==> config.mk <==
export PLATFORM = asap7
export DESIGN_NAME = site_mutator
export DESIGN_NICKNAME = d
export VERILOG_FILES = /design/src/rtl/site_mutator.sv
export SDC_FILE = /design/constraint.sdc
export NUM_CORES = 1
export LEC_CHECK = 0
export BUFFER_PORTS_ARGS = -buffer_cell BUFx4_ASAP7_75t_R
export CAP_MARGIN = 20
export CORE_MARGIN = 2
export CORE_UTILIZATION = 55
export CORNER = TC
export DETAILED_ROUTE_END_ITERATION = 10
export PLACE_DENSITY = 0.84
export SYNTH_ARGS = -nofsm -noshare
export SYNTH_HDL_FRONTEND = slang
export SYNTH_SLANG_ARGS = --single-unit
==> constraint.sdc <==
# times in ps, capacitances in fF
create_clock -name clk -period 900 [get_ports clk]
set_clock_uncertainty 20 [all_clocks]
set_input_delay 180 -clock clk [delete_from_list [all_inputs] [get_ports clk]]
set_output_delay 180 -clock clk [all_outputs]
set_load 0.5 [all_outputs]
==> src/rtl/site_mutator.sv <==
// site_mutator: per-site nucleotide mutator. Each accepted beat draws a
// pseudo-random number from a 16-bit Galois LFSR and samples the child
// nucleotide from the parent's row of the transition matrix. Once every site
// of the alignment word has been written, the child word is offered downstream.
module site_mutator #(
    parameter int          N_SITES   = 8,
    parameter int          PW        = 10,
    parameter logic [15:0] LFSR_SEED = 16'hACE1
) (
    input  logic                       clk,
    input  logic                       reset,
    input  logic                       in_valid,
    output logic                       in_ready,
    input  logic [$clog2(N_SITES)-1:0] pos,
    input  logic [4*N_SITES-1:0]       nucl_alig,
    input  logic [16*PW-1:0]           matrix_P,
    output logic                       out_valid,
    input  logic                       out_ready,
    output logic [4*N_SITES-1:0]       child_alig,
    output logic                       err
);

    localparam int          POS_W = $clog2(N_SITES);
    localparam int          CW    = PW + 2;
    // An all-zero seed would lock the LFSR, so it is replaced by 1.
    localparam logic [15:0] SEED  = (LFSR_SEED == 16'h0000) ? 16'h0001 : LFSR_SEED;
    localparam logic [15:0] POLY  = 16'hB400;

    typedef enum logic [2:0] {IDLE, DRAW, SELECT, WRITE, FULL} state_t;

    state_t               state_reg;
    logic [POS_W-1:0]     pos_reg;
    logic [3:0]           parent_reg;
    logic [3*PW-1:0]      row_reg;      // P3 never influences the draw, so only three entries are kept
    logic [15:0]          lfsr_reg;
    logic [PW-1:0]        r_reg;
    logic [3:0]           child_reg;
    logic [4*N_SITES-1:0] buf_reg;
    logic [N_SITES-1:0]   mask_reg;
    logic                 err_reg;
    logic                 in_ready_reg;
    logic                 out_valid_reg;

    logic [3:0]           parent_in;
    logic [1:0]           row_idx;
    logic [3*PW-1:0]      row_in;
    logic                 parent_valid;
    logic [15:0]          lfsr_step;
    logic [CW-1:0]        cum0, cum1, cum2, r_ext;
    logic [3:0]           child_sel;
    logic [N_SITES-1:0]   pos_onehot;
    logic [N_SITES-1:0]   mask_set;

    // Slot decoder for the site currently being written.
    generate
        for (genvar gi = 0; gi < N_SITES; gi++) begin : g_pos_dec
            assign pos_onehot[gi] = (pos_reg == POS_W'(gi));
        end
    endgenerate

    assign mask_set = mask_reg | pos_onehot;

    // Pick the parent nibble at the incoming position and its matrix row.
    always_comb begin
        parent_in = nucl_alig[pos*4 +: 4];
        row_idx   = 2'd0;
        case (parent_in)
            4'b0001: row_idx = 2'd0;
            4'b0010: row_idx = 2'd1;
            4'b0100: row_idx = 2'd2;
            4'b1000: row_idx = 2'd3;
            default: row_idx = 2'd0;
        endcase
        row_in = matrix_P[row_idx*4*PW +: 3*PW];
    end

    // Next LFSR state: Galois form, shifting right.
    always_comb begin
        lfsr_step = lfsr_reg >> 1;
        if (lfsr_reg[0]) begin
            lfsr_step = (lfsr_reg >> 1) ^ POLY;
        end
    end

    // Inverse-CDF sampling; any mass left beyond cum2 falls to T.
    always_comb begin
        parent_valid = 1'b0;
        case (parent_reg)
            4'b0001, 4'b0010, 4'b0100, 4'b1000: parent_valid = 1'b1;
            default:                            parent_valid = 1'b0;
        endcase
        cum0  = {2'b00, row_reg[PW-1:0]};
        cum1  = cum0 + {2'b00, row_reg[2*PW-1:PW]};
        cum2  = cum1 + {2'b00, row_reg[3*PW-1:2*PW]};
        r_ext = {2'b00, r_reg};
        if (r_ext < cum0) begin
            child_sel = 4'b0001;
        end else if (r_ext < cum1) begin
            child_sel = 4'b0010;
        end else if (r_ext < cum2) begin
            child_sel = 4'b0100;
        end else begin
            child_sel = 4'b1000;
        end
        // A corrupt parent passes through untouched.
        if (!parent_valid) begin
            child_sel = parent_reg;
        end
    end

    // Main control FSM with registered handshake outputs.
    always_ff @(posedge clk or negedge reset) begin
        if (!reset) begin
            state_reg     <= IDLE;
            pos_reg       <= '0;
            parent_reg    <= '0;
            row_reg       <= '0;
            lfsr_reg      <= SEED;
            r_reg         <= '0;
            child_reg     <= '0;
            buf_reg       <= '0;
            mask_reg      <= '0;
            err_reg       <= 1'b0;
            in_ready_reg  <= 1'b0;
            out_valid_reg <= 1'b0;
        end else begin
            case (state_reg)
                IDLE: begin
                    if (in_valid && in_ready_reg) begin
                        pos_reg      <= pos;
                        parent_reg   <= parent_in;
                        row_reg      <= row_in;
                        in_ready_reg <= 1'b0;
                        state_reg    <= DRAW;
                    end else begin
                        in_ready_reg <= 1'b1;
                    end
                end
                DRAW: begin
                    lfsr_reg  <= lfsr_step;
                    r_reg     <= lfsr_step[PW-1:0];
                    state_reg <= SELECT;
                end
                SELECT: begin
                    child_reg <= child_sel;
                    if (!parent_valid) begin
                        err_reg <= 1'b1;
                    end
                    state_reg <= WRITE;
                end
                WRITE: begin
                    buf_reg[pos_reg*4 +: 4] <= child_reg;
                    mask_reg                <= mask_set;
                    if (&mask_set) begin
                        out_valid_reg <= 1'b1;
                        state_reg     <= FULL;
                    end else begin
                        in_ready_reg <= 1'b1;
                        state_reg    <= IDLE;
                    end
                end
                FULL: begin
                    if (out_ready) begin
                        out_valid_reg <= 1'b0;
                        mask_reg      <= '0;
                        in_ready_reg  <= 1'b1;
                        state_reg     <= IDLE;
                    end
                end
                default: begin
                    state_reg <= IDLE;
                end
            endcase
        end
    end

    assign in_ready   = in_ready_reg;
    assign out_valid  = out_valid_reg;
    assign child_alig = buf_reg;
    assign err        = err_reg;

endmodule

==> flow_metrics.tcl, run 1 <==
set metrics [dict create \
    slew_viol_final 0 \
    gp_congestion 0.5687 \
    crit_chain "OR2x2 > FAx1 > XNOR2x2 > NAND2x1 > OA21x2 > FAx1 > NOR2x1 > OA31x2 > MAJx2 > MAJx2 > OAI21x1 > MAJx2 > MAJx2 > FAx1 > OAI21x1 > OA21x2 > AO21x1 > AO21x2" \
    post-route-period-util 0.7505 \
    setup_violations 0 \
    rsz0062_at_grt "false" \
    syn-cell-area_sq_um 108.7 \
    clk_pin_slew_ps 31 \
    ant_nets 0 \
    ys_types 38 \
    worstHoldPathType "reg -> reg" \
    drive_above_1_share 0.5036 \
    synth_flop_cell "DFFASRHQNx1" \
    irDropWorstVdd_mv 2.518 \
    largest_reg_flops 32 \
    die_w_um 18.06 \
    fp.coreArea_sq_um 192.6 \
    port_buffers 193 \
    multi_input_area_sq_um 60.07 \
    fill_cells 1008 \
    yosys_warnings 1 \
    cts_buffer_depth 2 \
    critical_path_class "reg -> reg" \
    start_util 0.5643 \
    maxSlewHeadroom 0.2532 \
    root_buffer "BUFx4" \
    synth_top_area_share 0.3732 \
    cts_sinks 107 \
    pin_count 234 \
    timing.rr.start "row_reg[10]$_DFFE_PN0P_" \
    crit_path_frequent_cell "MAJx2" \
    powerDensity_nw_per_um2 7452 \
    ys_top_cells_by_area "DFFASRHQNx1 37%, AND2x2 9.5%, OA21x2 6.1%, AO21x1 4.5%, OA211x2 4.4%" \
    ys_seq_area_frac 0.3732 \
    leakage_nw 103.6 \
    place_ws_ps 228.6 \
    postCtsResizedCells 0 \
    synth_cells 832 \
    antenna_cells 0 \
    drt_iter0_drc 246 \
    ys_seq_elements 107 \
    globalRouteTotalUtil 0.08725 \
    dp.final_hpwl_mm 1.951 \
    worst_path_largest_cell_delay_ps 82 \
    grt_pass1_vias 7272 \
    crit_path_top_delay_cell "DFFASRHQNx1" \
    clock_latency_ps 69 \
    end_kind "flop" \
    crit_buf_inv 0 \
    startpoint_type "flop" \
    cts-hold-fix-buffers 0 \
    post-route-min-period_ps 675.5 \
    ys_async_sr_fraction 1.000 \
    final-hold-violation-count 0 \
    synth_top_area_cell "DFFASRHQNx1" \
    drc 0 \
    num_vias 8074 \
    cp-startpoint "row_reg[10]$_DFFE_PN0P_" \
    seqCellArea_sq_um 40.56 \
    cts_tree "built" \
    wl_per_cell_um 1.967 \
    row_count 51 \
    final_util 0.6990 \
    hp-start "mask_reg[6]$_DFFE_PN0P_" \
    die-area_sq_um 326.0 \
    grt_start_max_net_pins 63 \
    drtPass1Iterations 4 \
    maxCapViolations 0 \
    clock.fmax_ghz 1.480 \
    htree_levels 3 \
    critPathTopFamily "adder cells" \
    fin_setup_tns_ps 0 \
    syn2layout_area_growth_pct 23.87 \
    numCtsBuffers 9 \
    syn_area_per_cell_sq_um 0.1306 \
    status "complete, no violations" \
    final_nets 1306 \
    yosysMostFrequentCell "AND2x2" \
    cts_setup_buffers 0 \
    vias_per_cell 6.673 \
    worst_slew_pin_slew_ps 239.0 \
    route.final.wire_length_mm 2.380 \
    critPathArrivalTime_ps 706 \
    die_y_um 18.06 \
    overflow 0 \
    critical_path_peak_fanout 4 \
    grt_pass1_wl_mm 3.710 \
    worst-endpoint-required_ps 931 \
    setup_ws_ps 224.5 \
    synthTopCellsByCount "118 x AND2x2, 107 x DFFASRHQNx1, 105 x INVx1" \
]
[final timing paths]
check,end,slack [ps],cells past startpoint
max in group asynchronous,mask_reg[5]$_DFFE_PN0P_,606,2
setup / recovery,child_reg[2]$_DFFE_PN0P_,225,18
hold / removal,mask_reg[6]$_DFFE_PN0P_,37,1
setup reg to reg,child_reg[2]$_DFFE_PN0P_,225,18
min in group asynchronous,child_alig[7]$_DFFE_PN0P_,102,1
hold reg to reg,mask_reg[6]$_DFFE_PN0P_,37,1
[layout make-up]
type	instances	share of cell area
Clock buffer	12	0.01040
Clock inverter	4	0.002816
Inverter	105	0.03412
Multi-Input combinational cell	577	0.4462
Sequential cell	107	0.3013
Tap cell	102	0.02209
Tie cell	107	0.03477
Timing Repair Buffer	196	0.1483
[metrics by stage]
step / area, sq um / instances / hold slack [ps] / power, mW
2_1_floorplan: 113.3 / 938 / 34.90 / 0.8315
3_3_place_gp: 132.8 / 1194 / 36.73 / 0.9220
3_5_place_dp: 132.8 / 1194 / 37.49 / 0.9311
4_1_cts: 134.6 / 1210 / 36.50 / 1.006
5_1_grt: 134.6 / 1210 / 37.97 / 1.042
6_report: 134.6 / 1210 / 36.55 / 1.003
[per-layer routing]
| layer | GRT usage | up-vias | routed length [um] |
|---|---|---|---|
| M1 | - | 3192 | - |
| M2 | 0.1943 | 4262 | 849 |
| M3 | 0.1457 | 526 | 1001 |
| M4 | 0.06972 | 94 | 435 |
| M5 | 0.02548 | 0 | 94 |
| M6 | 0 | 0 | 0 |
| M7 | 0 | - | 0 |
[cells by family (layout without fill, tap and decap cells)]
kind of cell    after synthesis  in the layout  share of synthesized area
flops                       107            107                     0.3732
fa+ha+maj                    31             31                    0.04011
xor+xnor                     34             34                    0.05085
simple gates                266            266                     0.2175
other cells                   1            107                  0.0004025
buf+inv                     147            317                    0.07365
compound gates              246            246                     0.2443
[placed cells by master (no fill, tap or decap), drive strengths merged, types with 23 or more instances in the layout]
| cell | synthesis | final |
|---|---|---|
| AOI21 | 24 | 24 |
| OR2 | 23 | 23 |
| XNOR2 | 23 | 23 |
| OA211 | 41 | 41 |
| OA21 | 65 | 65 |
| MAJ | 27 | 27 |
| OR3 | 52 | 52 |
| DFFASRHQN | 107 | 107 |
| AO21 | 88 | 88 |
| INV | 105 | 109 |
| AND2 | 118 | 118 |
| BUF | 42 | 208 |
| NAND2 | 49 | 49 |
| TIEHI | 1 | 107 |
[where the power goes]
group	internal [mW]	leakage, nW	switching (mW)	total, mW
combinational	0.359	82.2	0.266	0.626
sequential	0.234	19.1	0.0654	0.300
clock	0.0310	2.22	0.0467	0.0777
No activity file was read; power rests on OpenSTA's default activity.
==> run 2: changes to the inputs <==
Settings changed: CORE_UTILIZATION 55 to 49, PLACE_DENSITY 0.84 to 0.79.
Clock period 900 ps to 590 ps, I/O delays scaled along.
==> run 2 against run 1 <==
  * The flow now finishes with violations (setup timing)
  * Maximum frequency increased by 7.1%
  * Power grew 59%
  * Wire length rose by 1.7%
  * Sequential power up 50%
  * Critical endpoint unchanged
==> flow_metrics.tcl, run 2 (synthesis gave the netlist of run 1 again) <==
set metrics [dict create \
    multi_input_area_sq_um 60.07 \
    ant_nets 0 \
    root_buffer "BUFx4" \
    fin_setup_tns_ps -79.90 \
    leakage_nw 106.3 \
    final_common_cell "BUFx4" \
    p_switching_uw 593.7 \
    pin_count 234 \
    timing.rr.start "row_reg[10]$_DFFE_PN0P_" \
    p_sw_frac 0.3732 \
    drtPass1Iterations 3 \
    powerDensity_nw_per_um2 11640 \
    wl_per_cell_um 1.957 \
    globalRouteTotalUtil 0.08002 \
    rsz0062_at_grt "true" \
    largest_reg_flops 32 \
    crit_buf_inv 3 \
    numCtsBuffers 9 \
    grt_pass1_vias 7570 \
    die-area_sq_um 356.9 \
    cp-startpoint "row_reg[10]$_DFFE_PN0P_" \
    dp_cells 1215 \
    cts_tree "built" \
    cts-hold-fix-buffers 0 \
    post-route-period-util 1.068 \
    seqCellArea_sq_um 40.56 \
    postCtsResizedCells 0 \
    worst_slew_pin_slew_ps 269.3 \
    htree_levels 3 \
    power.share.clock 0.068 \
    end_kind "flop" \
    final_cell_mix "202 x BUFx4, 118 x AND2x2, 107 x DFFASRHQNx1, 107 x TIEHIx1, 105 x INVx1" \
    cell_internal_pwr_uw 996.8 \
    setup_violations 2 \
    die_y_um 18.89 \
    grt_pass1_wl_mm 3.824 \
    seqPwrFrac 0.283 \
    die_w_um 18.89 \
    final_nets 1328 \
    crit_path_top_delay_cell "DFFASRHQNx1" \
    r2r_cells 21 \
    path_depth 21 \
    antenna_cells 0 \
    wl_m4_um 390 \
    drt-m2-wl_um 889 \
    num_vias 8167 \
    setup_ws_ps -40.41 \
    violations "setup timing" \
    dp.final_hpwl_mm 1.985 \
    drt_iter0_drc 249 \
    row_count 54 \
    critical_path_peak_fanout 3 \
    worst_path_largest_cell_delay_ps 65 \
    r2r_slack_ps -40 \
    p_total_mw 1.591 \
    maxCapViolations 0 \
    drive_above_1_share 0.5128 \
    dr_wl_m3_mm 1.021 \
    irDropWorstVdd_mv 4.146 \
    maxSlewHeadroom 0.1585 \
    critPathTopFamily "adder cells" \
    fill_cells 1151 \
    cts_buffer_depth 2 \
    grt_start_max_net_pins 71 \
    startpoint_type "flop" \
    r2r-end "child_reg[2]$_DFFE_PN0P_" \
    worstHoldPathType "reg -> reg" \
    fp.coreArea_sq_um 215.7 \
    status "complete, but fails checks" \
    syn2layout_area_growth_pct 25.73 \
    endpoint "child_reg[2]$_DFFE_PN0P_" \
    vias_per_cell 6.602 \
    final-hold-violation-count 0 \
    worst-endpoint-required_ps 621 \
    clock_latency_ps 68 \
    overflow 0 \
    post-route-min-period_ps 630.4 \
    critical_path_class "reg -> reg" \
    route.final.wire_length_mm 2.421 \
    slew_viol_final 0 \
    final_util 0.6334 \
    crit_path_frequent_cell "MAJx2" \
    port_buffers 193 \
    critPathArrivalTime_ps 661 \
    cts_sinks 107 \
    layout.cells.non_filler 1237 \
    power.share.combinational 0.649 \
    gp_congestion 0.5522 \
    clk_pin_slew_ps 32 \
    crit_chain "OR2x2 > FAx1 > BUFx3 > XNOR2x2 > NAND2x1 > OA21x2 > FAx1 > BUFx3 > NOR2x1 > OA31x2 > MAJx2 > MAJx2 > OAI21x1 > MAJx2 > MAJx2 > FAx1 > BUFx3 > OAI21x1 > OA21x2 > AO21x1 > AO21x2" \
    drc 0 \
    start_util 0.5038 \
    clock.fmax_ghz 1.586 \
]
==> run 2: changes by cell type in the layout (fill, tap and decap cells not counted) <==
cell	previous run	this run
BUFx10	2	0
BUFx2	1	0
BUFx3	3	22
INVx4	2	1
INVx8	0	1
BUFx6f	0	3
INVx5	2	3
INVx3	0	1
==> run 2: cell type report <==
class / instances / share of cell area
well taps: 108 / 0.02305
repair buffers: 218 / 0.1614
multi-input cells: 577 / 0.4396
clock inverters: 6 / 0.004481
flip-flops and latches: 107 / 0.2968
clock buffers: 9 / 0.006722
inverters: 105 / 0.03361
tie cells: 107 / 0.03425
==> run 2: through the flow <==
step	hold WS (ps)	instance area, sq um	setup slack [ps]
4_1_cts	35.87	136.5	-36.87
3_5_place_dp	36.90	134.5	-38.05
6_report	35.39	136.6	-40.41
5_1_grt	37.63	136.6	-62.23
2_1_floorplan	34.90	113.3	-41.36
3_3_place_gp	37.42	134.5	-35.74
==> run 2: layer usage <==
metal | share of wire | GRT usage | up-vias
M2 | 0.37 | 0.1744 | 4333
M4 | 0.16 | 0.05716 | 96
M1 | - | - | 3233
M3 | 0.42 | 0.1386 | 505
M5 | 0.049 | 0.02754 | 0
M6 | 0 | 0 | 0
M7 | 0 | 0 | -
==> run 2: how the worst min path moves through the flow <==
stage / from / end / slack [ps] / cells after the start
floorplan: mask_reg[6]$_DFFE_PN0P_ / mask_reg[6]$_DFFE_PN0P_ / 35 / 1
global placement: mask_reg[6]$_DFFE_PN0P_ / mask_reg[6]$_DFFE_PN0P_ / 37 / 1
detailed placement: mask_reg[6]$_DFFE_PN0P_ / mask_reg[6]$_DFFE_PN0P_ / 37 / 1
CTS: mask_reg[6]$_DFFE_PN0P_ / mask_reg[6]$_DFFE_PN0P_ / 36 / 1
global route: mask_reg[6]$_DFFE_PN0P_ / mask_reg[6]$_DFFE_PN0P_ / 38 / 1
finish: lfsr_reg[6]$_DFFE_PN1P_ / lfsr_reg[6]$_DFFE_PN1P_ / 35 / 1
==> run 2: timing repair <==
action                     4_1_cts  5_1_grt
pin swaps                        1        0
setup endpoints to repair        2        2
setup buffers                    5        2
==> run 2: power groups by stage <==
stage                     sequential [mW]  clock [mW]  combinational (mW)
after detailed placement            0.458           0                1.00
after global routing                0.459       0.116                1.08
after floorplan                     0.447           0               0.821
after CTS                           0.451       0.110                1.03
after global placement              0.456           0               0.993
final                               0.450       0.108                1.03
==> run 3: changes to the inputs <==
Settings changed: MAX_ROUTING_LAYER from default to M5, SETUP_SLACK_MARGIN from default to 5.0.
==> run 3 against run 2 <==
  * The run still ends with setup timing unresolved
  * Sequential power barely moved
  * Combinational power barely moved
  * First-iteration DRC count decreased by 22%
  * Maximum frequency fell by 1.4%
  * Via count about the same
  * Clock power grew 15%
  * Hold slack worse by 0.39 ps
  * Utilization is 0.48 points higher
  * Final cell count rose by 0.16%
  * Critical path depth unchanged
  * Global-route usage up 2.6 points
  * Sequential share of layout area down 0.22 points
  * Critical path type unchanged
  * Highest routed layer unchanged
==> flow_metrics.tcl, run 3 (synthesis gave the netlist of run 1 again) <==
set metrics [dict create \
    timing.hold.ws_ps 35.00 \
    drt_iter0_drc 194 \
    grt_util_m4 0.05867 \
    final-hold-violation-count 0 \
    num_vias 8160 \
    wl_m4_um 409 \
    critical_path_peak_fanout 3 \
    postCtsResizedCells 0 \
    dp_cells 1215 \
    startpoint_type "flop" \
    wl_per_cell_um 1.969 \
    drive_above_1_share 0.5137 \
    port_buffers 193 \
    power.share.combinational 0.642 \
    die-area_sq_um 356.9 \
    irDropWorstVdd_mv 4.104 \
    row_count 54 \
    cts-hold-fix-buffers 0 \
    m2_usage 0.1786 \
    vias_per_cell 6.586 \
    clock_latency_ps 70 \
    final_cell_mix "202 x BUFx4, 118 x AND2x2, 107 x DFFASRHQNx1, 107 x TIEHIx1, 105 x INVx1" \
    syn2layout_area_growth_pct 26.68 \
    critPathArrivalTime_ps 668 \
    htree_levels 3 \
    violations "setup timing" \
    maxCapViolations 0 \
    globalRouteTotalUtil 0.1064 \
    pin_count 234 \
    fp.coreArea_sq_um 215.7 \
    cts_buffer_depth 2 \
    final_common_cell "BUFx4" \
    use_m3 0.1394 \
    worst_slew_pin_slew_ps 268.1 \
    status "complete, but fails checks" \
    drtPass1Iterations 4 \
    power.share.clock 0.077 \
    clock.fmax_ghz 1.565 \
    final_nets 1329 \
    dr_wl_m3_mm 1.020 \
    dp.final_hpwl_mm 1.995 \
    post-route-min-period_ps 639.1 \
    cts_tree "built" \
    antenna_cells 0 \
    ant_nets 0 \
    critical_path_class "reg -> reg" \
    leakage_nw 107.1 \
    cell_internal_pwr_mw 1.004 \
    grt_busiest_layer "M2" \
    root_buffer "BUFx4" \
    drt-m2-wl_um 883 \
    largest_reg_flops 32 \
    rsz0062_at_grt "true" \
    clk_pin_slew_ps 35 \
    die_w_um 18.89 \
    end_kind "flop" \
    grt_start_max_net_pins 71 \
    setup_violations 2 \
    die_y_um 18.89 \
    numCtsBuffers 9 \
    gp_congestion 0.6136 \
    cts_sinks 107 \
    drc 0 \
    grt_pass1_wl_mm 3.882 \
    grt_pass1_vias 7744 \
    powerDensity_nw_per_um2 11670 \
    p_switching_uw 602.7 \
    seqPwrFrac 0.281 \
    start_util 0.5038 \
    maxSlewHeadroom 0.1623 \
    slew_viol_final 0 \
    p_sw_frac 0.3751 \
    worst-endpoint-required_ps 619 \
    layout.cells.non_filler 1239 \
    route.final.wire_length_mm 2.440 \
    overflow 0 \
    setup_ws_ps -49.07 \
    worstHoldPathType "reg -> reg" \
    post-route-period-util 1.083 \
]
## run 3: changes by cell type in the layout (fill, tap and decap cells not counted), sizes merged
cell | previous run | this run
CKINVDC | 0 | 3
INV | 111 | 108
BUF | 227 | 229
## run 3: metal layers
layer / vias to the layer above / part of all wire
M7: - / 0
M6: 0 / 0
M5: 0 / 0.052
M4: 91 / 0.17
M3: 499 / 0.42
M2: 4334 / 0.36
M1: 3236 / -
## run 3: power groups by stage
stage                     sequential [mW]  combinational (mW)  clock, mW
after CTS                           0.451                1.03      0.125
after detailed placement            0.458                1.01          0
final                               0.451                1.03      0.124
after global routing                0.459                1.08      0.132
after floorplan                     0.447               0.821          0
after global placement              0.456               0.993          0
## run 3: worst max-delay path: stages (launching register included)
cell and delay, ps:
DFFASRHQNx1 67, OR2x2 30, FAx1 49, BUFx3 25
XNOR2x2 31, NAND2x1 12, OA21x2 21, FAx1 22
BUFx3 29, NOR2x1 13, OA31x2 27, MAJx2 30
MAJx2 30, OAI21x1 17, MAJx2 27, MAJx2 25
FAx1 41, BUFx3 25, OAI21x1 9, OA21x2 26
AO21x1 26, OAI22x1 15
## run 3: repair_timing
action | in CTS | in global routing
hold endpoints to repair | 0 | 0
pin swaps | 4 | 7
setup buffers | 5 | 3
setup endpoints to repair | 2 | 2
## run 3: layout make-up
| cell class | instances | area (sq um) |
|---|---|---|
| clock buffers | 10 | 1.123 |
| clock inverters | 6 | 1.356 |
| inverters | 105 | 4.593 |
| repair buffers | 219 | 22.15 |
| tie cells | 107 | 4.680 |
| well taps | 108 | 3.149 |
| flip-flops and latches | 107 | 40.56 |
| multi-input cells | 577 | 60.07 |
| fillers | 1148 | 78.05 |
## run 3: stage by stage
step / utilization / cell area, sq um / setup TNS [ps] / total power [mW] / setup slack [ps]
2_1_floorplan: - / 113.3 / -76.87 / 1.268 / -41.36
3_3_place_gp: 0.6235 / 134.5 / -64.21 / 1.449 / -35.85
3_5_place_dp: 0.6235 / 134.5 / -84.10 / 1.463 / -44.15
4_1_cts: 0.6370 / 137.4 / -84.58 / 1.603 / -43.41
5_1_grt: 0.6382 / 137.7 / -134.0 / 1.672 / -67.95
6_report: 0.6382 / 137.7 / -96.71 / 1.607 / -49.07
## run 3: path summary, 6_finish.rpt
path / end / cells past startpoint / slack, ps / startpoint
worst max register to register: child_reg[3]$_DFFE_PN0P_ / 21 / -49 / row_reg[0]$_DFFE_PN0P_
min in group asynchronous: child_alig[7]$_DFFE_PN0P_ / 1 / 44 / reset
worst max-delay path: child_reg[3]$_DFFE_PN0P_ / 21 / -49 / row_reg[0]$_DFFE_PN0P_
worst min register to register: lfsr_reg[6]$_DFFE_PN1P_ / 1 / 35 / lfsr_reg[6]$_DFFE_PN1P_
max in group asynchronous: row_reg[17]$_DFFE_PN0P_ / 2 / 336 / reset
worst min-delay path: lfsr_reg[6]$_DFFE_PN1P_ / 1 / 35 / lfsr_reg[6]$_DFFE_PN1P_
